===== config.mk =====
export PLATFORM = asap7
export DESIGN_NAME = hazard_ctrl
export DESIGN_NICKNAME = d
export VERILOG_FILES = /design/src/rtl/hazard_ctrl.sv
export SDC_FILE = /design/constraint.sdc
export NUM_CORES = 1
export LEC_CHECK = 0
export BUFFER_PORTS_ARGS = -buffer_cell BUFx3_ASAP7_75t_R
export CAP_MARGIN = 30
export CORE_MARGIN = 1.5
export CORE_UTILIZATION = 40
export CORNER = TC
export DETAILED_ROUTE_END_ITERATION = 7
export SLEW_MARGIN = 20
export SYNTH_ARGS = -nofsm -noshare
export SYNTH_HDL_FRONTEND = slang
export SYNTH_SLANG_ARGS = --single-unit

===== constraint.sdc =====
# times in ps, capacitances in fF
create_clock -name clk -period 520 [get_ports clk]
set_clock_uncertainty 15 [all_clocks]
set_input_delay 104 -clock clk [delete_from_list [all_inputs] [get_ports clk]]
set_output_delay 104 -clock clk [all_outputs]
set_load 2 [all_outputs]

===== src/rtl/hazard_ctrl.sv =====
// Hazard, forwarding and pipeline-occupancy controller for the F/D/E/M/W core.
// Drives every stall, flush and forward-select of the datapath; tracks stage valids.
module hazard_ctrl #(
  parameter int REG_ADDR_WIDTH = 5,
  parameter bit FWD_EN         = 1'b1,
  parameter int CNT_WIDTH      = 32
) (
  input  logic                      clk,
  input  logic                      reset,
  input  logic [REG_ADDR_WIDTH-1:0] Rs1D,
  input  logic [REG_ADDR_WIDTH-1:0] Rs2D,
  input  logic [REG_ADDR_WIDTH-1:0] Rs1E,
  input  logic [REG_ADDR_WIDTH-1:0] Rs2E,
  input  logic [REG_ADDR_WIDTH-1:0] RdE,
  input  logic                      RegWriteE,
  input  logic                      ResultSrcE0,
  input  logic                      PCSrcE,
  input  logic                      ExBusyE,
  input  logic [REG_ADDR_WIDTH-1:0] RdM,
  input  logic                      RegWriteM,
  input  logic                      MemReqM,
  input  logic                      MemReadyM,
  input  logic [REG_ADDR_WIDTH-1:0] RdW,
  input  logic                      RegWriteW,
  output logic                      StallF,
  output logic                      StallD,
  output logic                      StallE,
  output logic                      StallM,
  output logic                      FlushD,
  output logic                      FlushE,
  output logic                      FlushM,
  output logic                      FlushW,
  output logic [1:0]                ForwardAE,
  output logic [1:0]                ForwardBE,
  output logic                      ValidD,
  output logic                      ValidE,
  output logic                      ValidM,
  output logic                      ValidW,
  output logic [CNT_WIDTH-1:0]      StallCnt,
  output logic [CNT_WIDTH-1:0]      FlushCnt
);

  localparam logic [REG_ADDR_WIDTH-1:0] X0 = '0;

  logic prodE;
  logic prodM;
  logic prodW;
  logic hitED;
  logic hitMD;
  logic memWait;
  logic exWait;
  logic lwStall;
  logic rawStall;
  logic selMem;
  logic selEx;
  logic selBr;
  logic selLd;

  // Bubbles carry stale Rd fields, so every producer is gated by its valid.
  assign prodE = ValidE & RegWriteE & (RdE != X0);
  assign prodM = ValidM & RegWriteM & (RdM != X0);
  assign prodW = ValidW & RegWriteW & (RdW != X0);

  assign hitED = prodE & ((RdE == Rs1D) | (RdE == Rs2D));
  assign hitMD = prodM & ((RdM == Rs1D) | (RdM == Rs2D));

  assign memWait = ValidM & MemReqM & ~MemReadyM;
  assign exWait  = ValidE & ExBusyE;
  assign lwStall = hitED & ResultSrcE0 & ValidD;

  generate
    if (FWD_EN) begin : gRawOff
      assign rawStall = 1'b0;
    end else begin : gRawOn
      assign rawStall = ValidD & (hitED | hitMD);
    end
  endgenerate

  assign selMem = memWait;
  assign selEx  = ~memWait & exWait;
  assign selBr  = ~memWait & ~exWait & PCSrcE;
  assign selLd  = ~memWait & ~exWait & ~PCSrcE
                & (lwStall | rawStall);

  always_comb begin
    StallF = 1'b0;
    StallD = 1'b0;
    StallE = 1'b0;
    StallM = 1'b0;
    FlushD = 1'b0;
    FlushE = 1'b0;
    FlushM = 1'b0;
    FlushW = 1'b0;
    unique case (1'b1)
      selMem: begin
        StallF = 1'b1;
        StallD = 1'b1;
        StallE = 1'b1;
        StallM = 1'b1;
        FlushW = 1'b1;
      end
      selEx: begin
        StallF = 1'b1;
        StallD = 1'b1;
        StallE = 1'b1;
        FlushM = 1'b1;
      end
      selBr: begin
        FlushD = 1'b1;
        FlushE = 1'b1;
      end
      selLd: begin
        StallF = 1'b1;
        StallD = 1'b1;
        FlushE = 1'b1;
      end
      default: begin
        StallF = 1'b0;
      end
    endcase
  end

  generate
    if (FWD_EN) begin : gFwd
      always_comb begin
        ForwardAE = 2'b00;
        ForwardBE = 2'b00;
        if (prodM && (RdM == Rs1E)) begin
          ForwardAE = 2'b10;
        end else if (prodW && (RdW == Rs1E)) begin
          ForwardAE = 2'b01;
        end
        if (prodM && (RdM == Rs2E)) begin
          ForwardBE = 2'b10;
        end else if (prodW && (RdW == Rs2E)) begin
          ForwardBE = 2'b01;
        end
      end
    end else begin : gNoFwd
      assign ForwardAE = 2'b00;
      assign ForwardBE = 2'b00;
    end
  endgenerate

  // Fetch always supplies a real instruction, so D refills with 1.
  always_ff @(posedge clk) begin
    if (reset) begin
      ValidD <= 1'b0;
      ValidE <= 1'b0;
      ValidM <= 1'b0;
      ValidW <= 1'b0;
    end else begin
      ValidD <= FlushD ? 1'b0 : (StallD ? ValidD : 1'b1);
      ValidE <= FlushE ? 1'b0 : (StallE ? ValidE : ValidD);
      ValidM <= FlushM ? 1'b0 : (StallM ? ValidM : ValidE);
      ValidW <= FlushW ? 1'b0 : ValidM;
    end
  end

  always_ff @(posedge clk) begin
    if (reset) begin
      StallCnt <= '0;
      FlushCnt <= '0;
    end else begin
      if (StallF && (StallCnt != '1)) begin
        StallCnt <= StallCnt + 1'b1;
      end
      if (FlushD && (FlushCnt != '1)) begin
        FlushCnt <= FlushCnt + 1'b1;
      end
    end
  end

endmodule

Word level (Yosys, flattened, before mapping). Index checks and enable logic that the tools add are counted. Widths: inputs -> output; s select.

Flip-flop bits (word level): 68. Output and inout bits: 80. Bits of input ports: 45.

Bitwise gates (word level): 22. Mux-type cells: 10. Reduce and logical (&&, ||, !) cells: 16. Eq/ne operators: 8. Add/sub/neg operators: 2.

Operators by type and width (count): $add 32x1->32 const B (2); $ne 32x32->1 const B (2); $eq 5x5->1 (6); $and 1x1->1 (17); $reduce_bool 5->1 (3); $reduce_or 2->1 (6); $mux 1 (8); $logic_and 1x1->1 (6); $mux 2 (2); $not 1->1 (4); $reduce_or 3->1 (1); $or 1x1->1 (1).

Depth between registers and ports, before layout. Gate-level depths: netlist of the first run.

Depth in word-level cells: 9. Gate-level depth with buffers: 9. Gate-level depth less buffers: 6.

Worst setup path before layout of the first run. No wires, ideal clock.

Path type: input-to-output. From: in MemReadyM. To: out FlushE. Slack: 107.7 ps. Data required time: 401.0 ps. Stages on the path: 8. Arrival: 293.3 ps. Cell sequence: INVx1 AO32x1 BUFx3 OR2x2 BUFx4f BUFx2 INVx1 AO21x1.

Word-level cells in the longest chain between the ends: 8.

RTL lines: from (decl) (RTL line 22) `input logic MemReadyM,`; $not 1->1 (*) (RTL line 67) `assign memWait = ValidM & MemReqM & ~MemReadyM;`; $and 1x1->1 (*) (RTL line 67); $not 1->1 (*) (RTL line 81, 82); $and 1x1->1 (*) (RTL line 81, 82); $and 1x1->1 (RTL line 82) `assign selLd = ~memWait & ~exWait & ~PCSrcE`; $and 1x1->1 (RTL line 83) `& (lwStall | rawStall);`; $reduce_or 2->1 (no line) (*); $mux 1 (*) (RTL line 94) `unique case (1'b1)`; to (decl) (RTL line 30) `output logic FlushE,`.

Mark *: on every way between the ends. The rest lies on a longest branch, timed or not.

Worst setup path after layout of the first run.
From: reg ValidE. To: out FlushE.

Word-level cells in the longest chain between the ends: 8.

RTL lines: from (decl) (RTL line 36) `output logic ValidE,`; from (signal assigned) (RTL line 154) `ValidE <= FlushE ? 1'b0 : (StallE ? ValidE : ValidD);`; $and 1x1->1 (2 in series) (RTL line 60) `assign prodE = ValidE & RegWriteE & (RdE != X0);`; $and 1x1->1 (RTL line 64) `assign hitED = prodE & ((RdE == Rs1D) | (RdE == Rs2D));`; $and 1x1->1 (2 in series) (RTL line 69) `assign lwStall = hitED & ResultSrcE0 & ValidD;`; $and 1x1->1 (RTL line 83); $reduce_or 2->1 (no line) (*); $mux 1 (*) (RTL line 94).

Marks and branches as above.

==> results of run 1 <==
worst max-delay path, delay by kind of cell (launching register included):
kind / cells / cell delay (ps)
and+or+nand+nor: 1 / 56
DFF: 1 / 66
AOI/OAI and AO/OA: 2 / 74
buffers and inverters: 3 / 66
flip-flops by register name (all words and copies together) (netlist names):
signal    flops
FlushCnt     32
StallCnt     32
ValidD        1
ValidE        1
ValidM        1
ValidW        1
cell usage in the layout (no fill, tap or decap):
master / Yosys / final
AND5x1: 8 / 8
NOR3x1: 3 / 3
OR3x1: 32 / 32
OA211x2: 10 / 10
OR3x2: 1 / 1
AOI211x1: 9 / 9
XNOR2x2: 36 / 36
BUFx4: 0 / 9
INVx1: 76 / 76
NAND2x1: 17 / 17
BUFx10: 0 / 2
AND4x1: 4 / 4
AO32x1: 1 / 1
NOR3x2: 1 / 1
BUFx4f: 1 / 1
BUFx3: 4 / 126
AND3x2: 3 / 3
OR5x1: 13 / 13
INVx5: 0 / 1
INVx3: 0 / 1
OR2x2: 12 / 12
AOI21x1: 12 / 12
AOI221x1: 1 / 1
AND3x1: 32 / 32
OA21x2: 17 / 17
NOR2x1: 18 / 18
DFFHQNx1: 68 / 68
AO21x1: 15 / 15
BUFx6f: 6 / 1
INVx2: 1 / 1
OAI21x1: 13 / 13
BUFx2: 13 / 2
AND2x2: 7 / 7
NAND3x1: 1 / 1
OR4x1: 30 / 30
power groups by stage:
stage / combinational [uW] / clock (uW) / sequential (uW)
after floorplan: 20.4 / 0 / 162
after global placement: 32.9 / 0 / 162
after detailed placement: 33.2 / 0 / 162
after CTS: 33.3 / 115 / 156
after global routing: 34.4 / 120 / 156
final: 33.0 / 114 / 156
worst max path at each step:
stage / to / depth (start not counted) / slack (ps)
floorplan: FlushE / 8 / 108
global placement: StallCnt[15] / 6 / 99
detailed placement: StallCnt[15] / 6 / 92
CTS: FlushE / 6 / 71
global route: FlushE / 6 / 58
finish: FlushE / 6 / 74
synth_stat cells, drive strengths merged:
cell type and count:
AOI221 1, AND5 8, OAI21 13, NOR3 4, AO32 1, AND2 7, AND4 4, NOR2 18
OR3 33, AO21 15, AND3 35, OR4 30, AOI21 12, OA211 10, NAND3 1, OA21 17
OR2 12, XNOR2 36, DFFHQN 68, NAND2 17, AOI211 9, OR5 13, BUF 24, INV 77
layout make-up:
| class | instances | area [um2] |
|---|---|---|
| Timing Repair Buffer | 127 | 11.2 |
| Multi-Input combinational cell | 296 | 32.4 |
| Fill cell | 808 | 71.3 |
| Tap cell | 88 | 2.57 |
| Clock buffer | 14 | 1.59 |
| Sequential cell | 68 | 19.8 |
| Inverter | 77 | 3.38 |
| Clock inverter | 2 | 0.175 |
kinds of logic (layout without fill, tap and decap cells):
| group | Yosys count | after routing |
|---|---|---|
| buffers and inverters | 101 | 220 |
| AOI/OAI and AO/OA | 78 | 78 |
| and+or+nand+nor | 182 | 182 |
| xor gates and xnor gates | 36 | 36 |
| DFF | 68 | 68 |
per-layer routing:
| metal | vias up | part of all wire, % | GRT usage [%] |
|---|---|---|---|
| M1 | 1829 | - | - |
| M2 | 2317 | 38 | 14.9 |
| M3 | 229 | 47 | 14.2 |
| M4 | 101 | 7.0 | 2.56 |
| M5 | 0 | 6.9 | 3.79 |
| M6 | 0 | 0 | 0 |
| M7 | - | 0 | 0 |
per-stage QoR:
step,setup WS [ps],utilization [%]
2_1_floorplan,108,-
3_3_place_gp,98.5,48.7
6_report,74.3,49.9
4_1_cts,71.5,49.9
3_5_place_dp,92.0,48.7
5_1_grt,58.1,49.9
==> impl_metrics.toml, run 1 <==
[detailed_routing]
drc_errors = 0
vias = 4476
wl_per_cell_um = 1.99
wl_m3_um = 635
drt_iter0_markers = 71
wl_m4_um = 94
ant_nets = 0
dr.pass1.iters = 4
m2_length_um = 515
routed_via_density = 6.66
wirelength_mm = 1.34

[layout]
syn2layout_area_growth_pct = 22.8
stdcell_count = 672
nets = 624
drive_above_1_share_pct = 39.6
num_antenna_cells = 0
final_cell_area_um2 = 71.1

[clock_network]
postCtsHoldBufs = 0
postCtsSetupRepairBufs = 0
clock_path_buffers = 2
cts.htree.levels = 3
insertion_delay_ps = 64
numCtsBuffers = 9
cts_root_buf = "BUFx4"
clock_sinks = 68
ctsResizeCount = 0
path_clk_slew_ps = 24
cts_tree = "built"

[hold_path]
holdPathStages = 1
hold_end = "StallCnt[11]"
hold_path_class = "flip-flop to flip-flop"
hp-start = "StallCnt[11]"

[timing]
drv_slew = 0
tightest_slew_ps = 184
fmax_mhz = 2240
fin_tns_setup_ps = 0
timing.hold.ws_ps = 41.6
final_hold_viol_count = 0
finalSetupViolations = 0
relSlewSlack_pct = 42.4
period_share_pct = 85.7
period_needed_ps = 446
rsz0062_at_grt = "false"

[placed_design]
dp_hpwl_mm = 1.05
port_buffers = 124
gp_congestion = 0.546
postPlaceCellArea_um2 = 69.3
dp_cells = 656

[synth]
synth_top_area_cell = "DFFHQNx1"
synth_fa_ha_area_share_pct = 0
synth.distinct_cells = 31
synth-simple-area-share_pct = 30.4
synth_comb_area_leader = "simple AND/OR/NAND/NOR gates"
syn_area_per_cell_um2 = 0.124
syn_inst = 465
synth_area_um2 = 57.9
synth.area.top_cells = "DFFHQNx1, XNOR2x2, INVx1"
synth-compound-area-share_pct = 15.6
yosys_warnings = 1
ys_seq_area_share_pct = 34.3
synthXorXnorAreaFrac_pct = 9.97
syn_nets = 510
synth_seq_cells = 68
yosysTopAreaCellShare_pct = 34.3

[setup_path]
reg2reg_depth = 6
crit_start = "ValidE"
required_ps = 401
critical-path-max-stage-delay_ps = 66
critPathMaxFanout = 19
r2r_end = "StallCnt[6]"
reg2reg_slack_ps = 93
cp_cell_sequence = "INVx2 > AO32x1 > OR2x2 > INVx1 > AO21x1 > BUFx3"
startpoint_type = "flip-flop"
crit_arrival_ps = 327
crit_slowest_cell = "DFFHQNx1"
r2r-start = "StallCnt[12]"
path_class = "flip-flop to primary output"
end_kind = "primary output"

[power]
combinationalPowerShare_pct = 10.9
power_frac_seq_pct = 51.5
powerDensity_nw_per_um2 = 4250
peakVddDrop_mv = 1.28
power_uw = 302
clkPwrFrac_pct = 37.6
swShare_pct = 23.7
intPower_uw = 230
p_sw_uw = 71.7
leakagePower_uw = 0.0702

[global_routing]
grt_overflow_total = 0
grt_use_total_pct = 7.25
grt_max_degree = 40
grt_pass1_vias = 4447
grt_pass1_wl_mm = 2.13

[floorplanning]
die_h_um = 15.0
ios = 125
die-area_um2 = 226
start_util_pct = 40.6
rows = 44
die_width_um = 15.0
core_area_um2 = 142

[run_status]
status = "finished clean"

[job]
drv_cap = 0
Power figures use the tool's default switching activity.
==> inputs of run 2 (changes only) <==
--- a/config.mk
+++ b/config.mk
@@ -5,6 +5,7 @@
 export SDC_FILE = /design/constraint.sdc
 export NUM_CORES = 1
 export LEC_CHECK = 0
+export ABC_AREA = 1
 export BUFFER_PORTS_ARGS = -buffer_cell BUFx3_ASAP7_75t_R
 export CAP_MARGIN = 30
 export CORE_MARGIN = 1.5
==> impl_metrics.toml, run 2 <==
[run_status]
status = "finished clean"

[setup_path]
startpoint_type = "flip-flop"
path_class = "flip-flop to primary output"
cp_common_cell = "NOR2x1"
crit_arrival_ps = 326
end_kind = "primary output"
cp_cell_sequence = "NOR2x1 > NAND2x1 > NOR2x1 > NAND2x1 > NOR2x1 > AOI21x1 > INVx1 > BUFx3"
cp_num_buf_inv = 2
required_ps = 401
r2r-start = "StallCnt[0]"
critical-path-max-stage-delay_ps = 70
critPathTopFamily = "simple AND/OR/NAND/NOR gates"
reg2reg_depth = 9
crit_slowest_cell = "DFFHQNx1"
r2r_end = "StallCnt[20]"
reg2reg_slack_ps = 126
critPathMaxFanout = 6

[power]
swShare_pct = 26.7
combinationalPowerShare_pct = 18.6
peakVddDrop_mv = 1.23
leakagePower_uw = 0.0869
clkPwrFrac_pct = 33.5
power_frac_seq_pct = 47.9
powerDensity_nw_per_um2 = 3640
intPower_uw = 246
p_sw_uw = 89.9

[hold_path]
hold_end = "FlushCnt[31]"
hold_path_class = "flip-flop to flip-flop"
hp-start = "FlushCnt[31]"
holdPathStages = 1

[synth]
syn_nets = 709
syn_inst = 664
synthTopCellsByCount = "NOR2x1, INVx1, DFFHQNx1"
synth_area_um2 = 78.4
ys_seq_area_share_pct = 25.3
synthFlopType = "DFFHQNx1"
async_reset_ff_share_pct = 0
synth.distinct_cells = 30
synth_top_area_cell = "DFFHQNx1"
synth_seq_cells = 68
yosysTopAreaCellShare_pct = 25.3
syn_area_per_cell_um2 = 0.118
yosys_warnings = 1
synth.area.top_cells = "DFFHQNx1, NOR2x1, XOR2x2"
synth_most_common_cell = "NOR2x1"

[timing]
fin_tns_setup_ps = 0
relSlewSlack_pct = 58.0
fmax_mhz = 2250
rsz0062_at_grt = "false"
finalSetupViolations = 0
period_share_pct = 85.6
period_needed_ps = 445
timing.hold.ws_ps = 38.5
final_hold_viol_count = 0
tightest_slew_ps = 134
drv_slew = 0

[clock_network]
postCtsHoldBufs = 0
numCtsBuffers = 9
path_clk_slew_ps = 22
clock_sinks = 68
clock_path_buffers = 2
cts_tree = "built"
cts_root_buf = "BUFx4"
cts.htree.levels = 3
insertion_delay_ps = 63
ctsResizeCount = 0
postCtsSetupRepairBufs = 0

[global_routing]
grt_max_degree = 33
grt_pass1_vias = 5483
grt_use_total_pct = 7.28
grt_pass1_wl_mm = 2.72
grt_overflow_total = 0

[layout]
n_fill_cell = 1033
final_cell_mix = "NOR2x1, BUFx3, INVx1"
num_antenna_cells = 0
drive_above_1_share_pct = 34.2
utilization_pct = 48.0
nets = 831
stdcell_count = 892
reg.largest.list = "FlushCnt: 32 flops, StallCnt: 32 flops"
final_common_cell = "NOR2x1"
syn2layout_area_growth_pct = 17.9

[floorplanning]
rows = 51
die_width_um = 17.0
die_h_um = 17.0
die-area_um2 = 289
core_area_um2 = 193
ios = 125
start_util_pct = 40.7

[detailed_routing]
dr.pass1.iters = 3
vias = 5589
wl_per_cell_um = 1.91
routed_via_density = 6.27
wirelength_mm = 1.70
ant_nets = 0
drc_errors = 0
drt_iter0_markers = 54

[placed_design]
port_buffers = 124
dp_hpwl_mm = 1.37
gp_congestion = 0.522
dp_cells = 877

[job]
drv_cap = 0
## run 2: logic make-up (layout without fill, tap and decap cells)
kind of cell / count (synthesis) / after routing / share of synthesized area (%)
and+or+nand+nor: 316 / 316 / 39.1
AOI/OAI and AO/OA: 113 / 113 / 16.1
buffers and inverters: 110 / 236 / 7.79
DFF: 68 / 68 / 25.3
xor gates and xnor gates: 57 / 57 / 11.7
## run 2: worst max-delay path by stage
stage | start | slack [ps] | to | cells past startpoint
finish | ValidD | 75 | StallD | 8
CTS | ValidD | 68 | StallD | 8
global route | ValidD | 52 | StallD | 8
detailed placement | RdE[0] | 86 | StallD | 8
global placement | RdE[3] | 90 | StallD | 8
floorplan | MemReadyM | 108 | StallF | 8
## run 2: area by class of cell
cell class | instances | area [um2] | share of cell area [%]
Clock buffer | 15 | 1.71 | 1.84
Tap cell | 102 | 2.97 | 3.22
Timing Repair Buffer | 129 | 11.3 | 12.3
Inverter | 92 | 4.16 | 4.49
Sequential cell | 68 | 19.8 | 21.4
Multi-Input combinational cell | 486 | 52.5 | 56.8
## run 2: worst register-to-register path: stages (launching register included)
cell and delay [ps]:
DFFHQNx1 74, NOR2x2 28, NAND2x2 28, NOR2x2 31, NAND2x2 37, NOR3x2 35
AOI21x1 20, BUFx3 59, NOR2x1 41, NOR2x1 15
## run 2: per-layer routing
layer	wire length, um	track usage, %
M3	780	14.0
M6	0	0
M2	734	17.2
M5	47	1.51
M7	0	0
M4	141	2.79
## run 2: power by group through the flow
stage / combinational (uW) / sequential, uW / clock (uW)
floorplan: 45.0 / 167 / 0
global placement: 62.3 / 168 / 0
detailed placement: 62.9 / 168 / 0
CTS: 63.1 / 161 / 115
global route: 65.5 / 161 / 120
finish: 62.4 / 161 / 113
## run 2: through the flow
stage / area, um2 / power, uW / worst slack, ps
after floorplan: 78.4 / 212 / 108
after global placement: 90.8 / 230 / 89.7
after detailed placement: 90.8 / 231 / 86.3
after CTS: 92.5 / 339 / 68.5
after global routing: 92.5 / 346 / 52.2
final: 92.5 / 336 / 74.7
==> inputs of run 3 (changes only) <==
--- a/config.mk
+++ b/config.mk
@@ -9,8 +9,9 @@
 export BUFFER_PORTS_ARGS = -buffer_cell BUFx3_ASAP7_75t_R
 export CAP_MARGIN = 30
 export CORE_MARGIN = 1.5
-export CORE_UTILIZATION = 40
+export CORE_UTILIZATION = 33
 export CORNER = TC
+export CTS_BUF_LIST = BUFx4_ASAP7_75t_R
 export DETAILED_ROUTE_END_ITERATION = 7
 export SLEW_MARGIN = 20
 export SYNTH_ARGS = -nofsm -noshare
==> impl_metrics.toml, run 3 (same netlist as run 2, synthesis figures left out) <==
[setup_path]
critPathMaxFanout = 6
path_class = "flip-flop to primary output"
end_kind = "primary output"
startpoint_type = "flip-flop"
required_ps = 401
reg2reg_slack_ps = 133
crit_arrival_ps = 332

[floorplanning]
die_width_um = 18.4
start_util_pct = 33.7
die-area_um2 = 339
rows = 56
core_area_um2 = 233
die_h_um = 18.4
ios = 125

[detailed_routing]
wl_per_cell_um = 1.94
wirelength_mm = 1.74
wl_m4_um = 158
ant_nets = 0
routed_via_density = 6.24
vias = 5615
drt_iter0_markers = 61
m2_length_um = 812
wl_m3_um = 715
drc_errors = 0
dr.pass1.iters = 4

[clock_network]
path_clk_slew_ps = 22
cts.htree.levels = 3
postCtsHoldBufs = 0
postCtsSetupRepairBufs = 0
clock_sinks = 68
insertion_delay_ps = 64
clock_path_buffers = 2
numCtsBuffers = 9
cts_root_buf = "BUFx4"
cts_tree = "built"
ctsResizeCount = 0

[power]
peakVddDrop_mv = 0.964
powerDensity_nw_per_um2 = 3390
leakagePower_uw = 0.0861

[timing]
fmax_mhz = 2220
period_share_pct = 86.7
rsz0062_at_grt = "false"
fin_tns_setup_ps = 0
drv_slew = 0
tightest_slew_ps = 139
finalSetupViolations = 0
final_hold_viol_count = 0
relSlewSlack_pct = 56.5
period_needed_ps = 451

[layout]
reg.largest.list = "FlushCnt: 32 flops, StallCnt: 32 flops"
n_fill_cell = 1229
final_cell_area_um2 = 92.3
nets = 831
syn2layout_area_growth_pct = 17.6
num_antenna_cells = 0
drive_above_1_share_pct = 34.0
final_cell_mix = "NOR2x1, BUFx3, INVx1"
final_common_cell = "NOR2x1"

[global_routing]
grt_pass1_vias = 5217
grt_overflow_total = 0
grt_pass1_wl_mm = 2.74
grt_max_degree = 30
grt_use_total_pct = 6.23

[hold_path]
hold_path_class = "flip-flop to flip-flop"

[placed_design]
gp_congestion = 0.527
postPlaceCellArea_um2 = 91.1
dp_hpwl_mm = 1.39
port_buffers = 124

[run_status]
status = "finished clean"

[job]
drv_cap = 0
-- run 3: layout make-up --
cell class / count / area, um2 / area share (%)
inverters: 92 / 4.16 / 4.50
clock buffers: 9 / 0.919 / 0.995
multi-input cells: 486 / 52.5 / 56.9
well taps: 112 / 3.27 / 3.54
repair buffers: 129 / 11.3 / 12.3
flip-flops and latches: 68 / 19.8 / 21.5
clock inverters: 4 / 0.262 / 0.284
-- run 3: path summary, 6_finish.rpt --
check                      end          from  depth (start not counted)
hold / removal    FlushCnt[31]  FlushCnt[31]                          1
setup reg to reg  StallCnt[14]   StallCnt[0]                          9
hold reg to reg   FlushCnt[31]  FlushCnt[31]                          1
setup / recovery        StallF        ValidD                          8
-- run 3: report_power, final --
group / switching, uW / internal (uW) / leakage [uW] / total, uW
registers: 3.09 / 158 / 0.0149 / 161
logic: 32.0 / 30.5 / 0.0699 / 62.6
clock network: 55.7 / 33.5 / 0.00133 / 89.2
-- run 3: metrics by stage --
| step | util (%) | std cells | setup WS (ps) | hold WS (ps) | total power (uW) |
|---|---|---|---|---|---|
| floorplan | - | 664 | 108 | 36.9 | 212 |
| global placement | 39.1 | 887 | 83.0 | 38.6 | 231 |
| detailed placement | 39.1 | 887 | 79.8 | 39.5 | 231 |
| CTS | 39.7 | 900 | 61.9 | 39.7 | 316 |
| global route | 39.7 | 900 | 47.0 | 40.6 | 324 |
| finish | 39.7 | 900 | 69.0 | 39.6 | 313 |
-- run 3: metal layers --
| layer | part of all wire [%] | up-vias | GRT usage [%] |
|---|---|---|---|
| M4 | 9.1 | 72 | 2.69 |
| M1 | - | 2319 | - |
| M6 | 0 | 0 | 0 |
| M2 | 47 | 2985 | 15.4 |
| M3 | 41 | 239 | 10.8 |
| M7 | 0 | - | 0 |
| M5 | 3.2 | 0 | 1.74 |
-- run 3: critical path: stages (launching register included) --
cell and delay, ps:
DFFHQNx1 71, NOR2x1 22, NAND2x1 15, NOR2x1 17, NAND2x1 16, NOR2x1 18, AOI21x1 32, INVx1 41
BUFx3 34
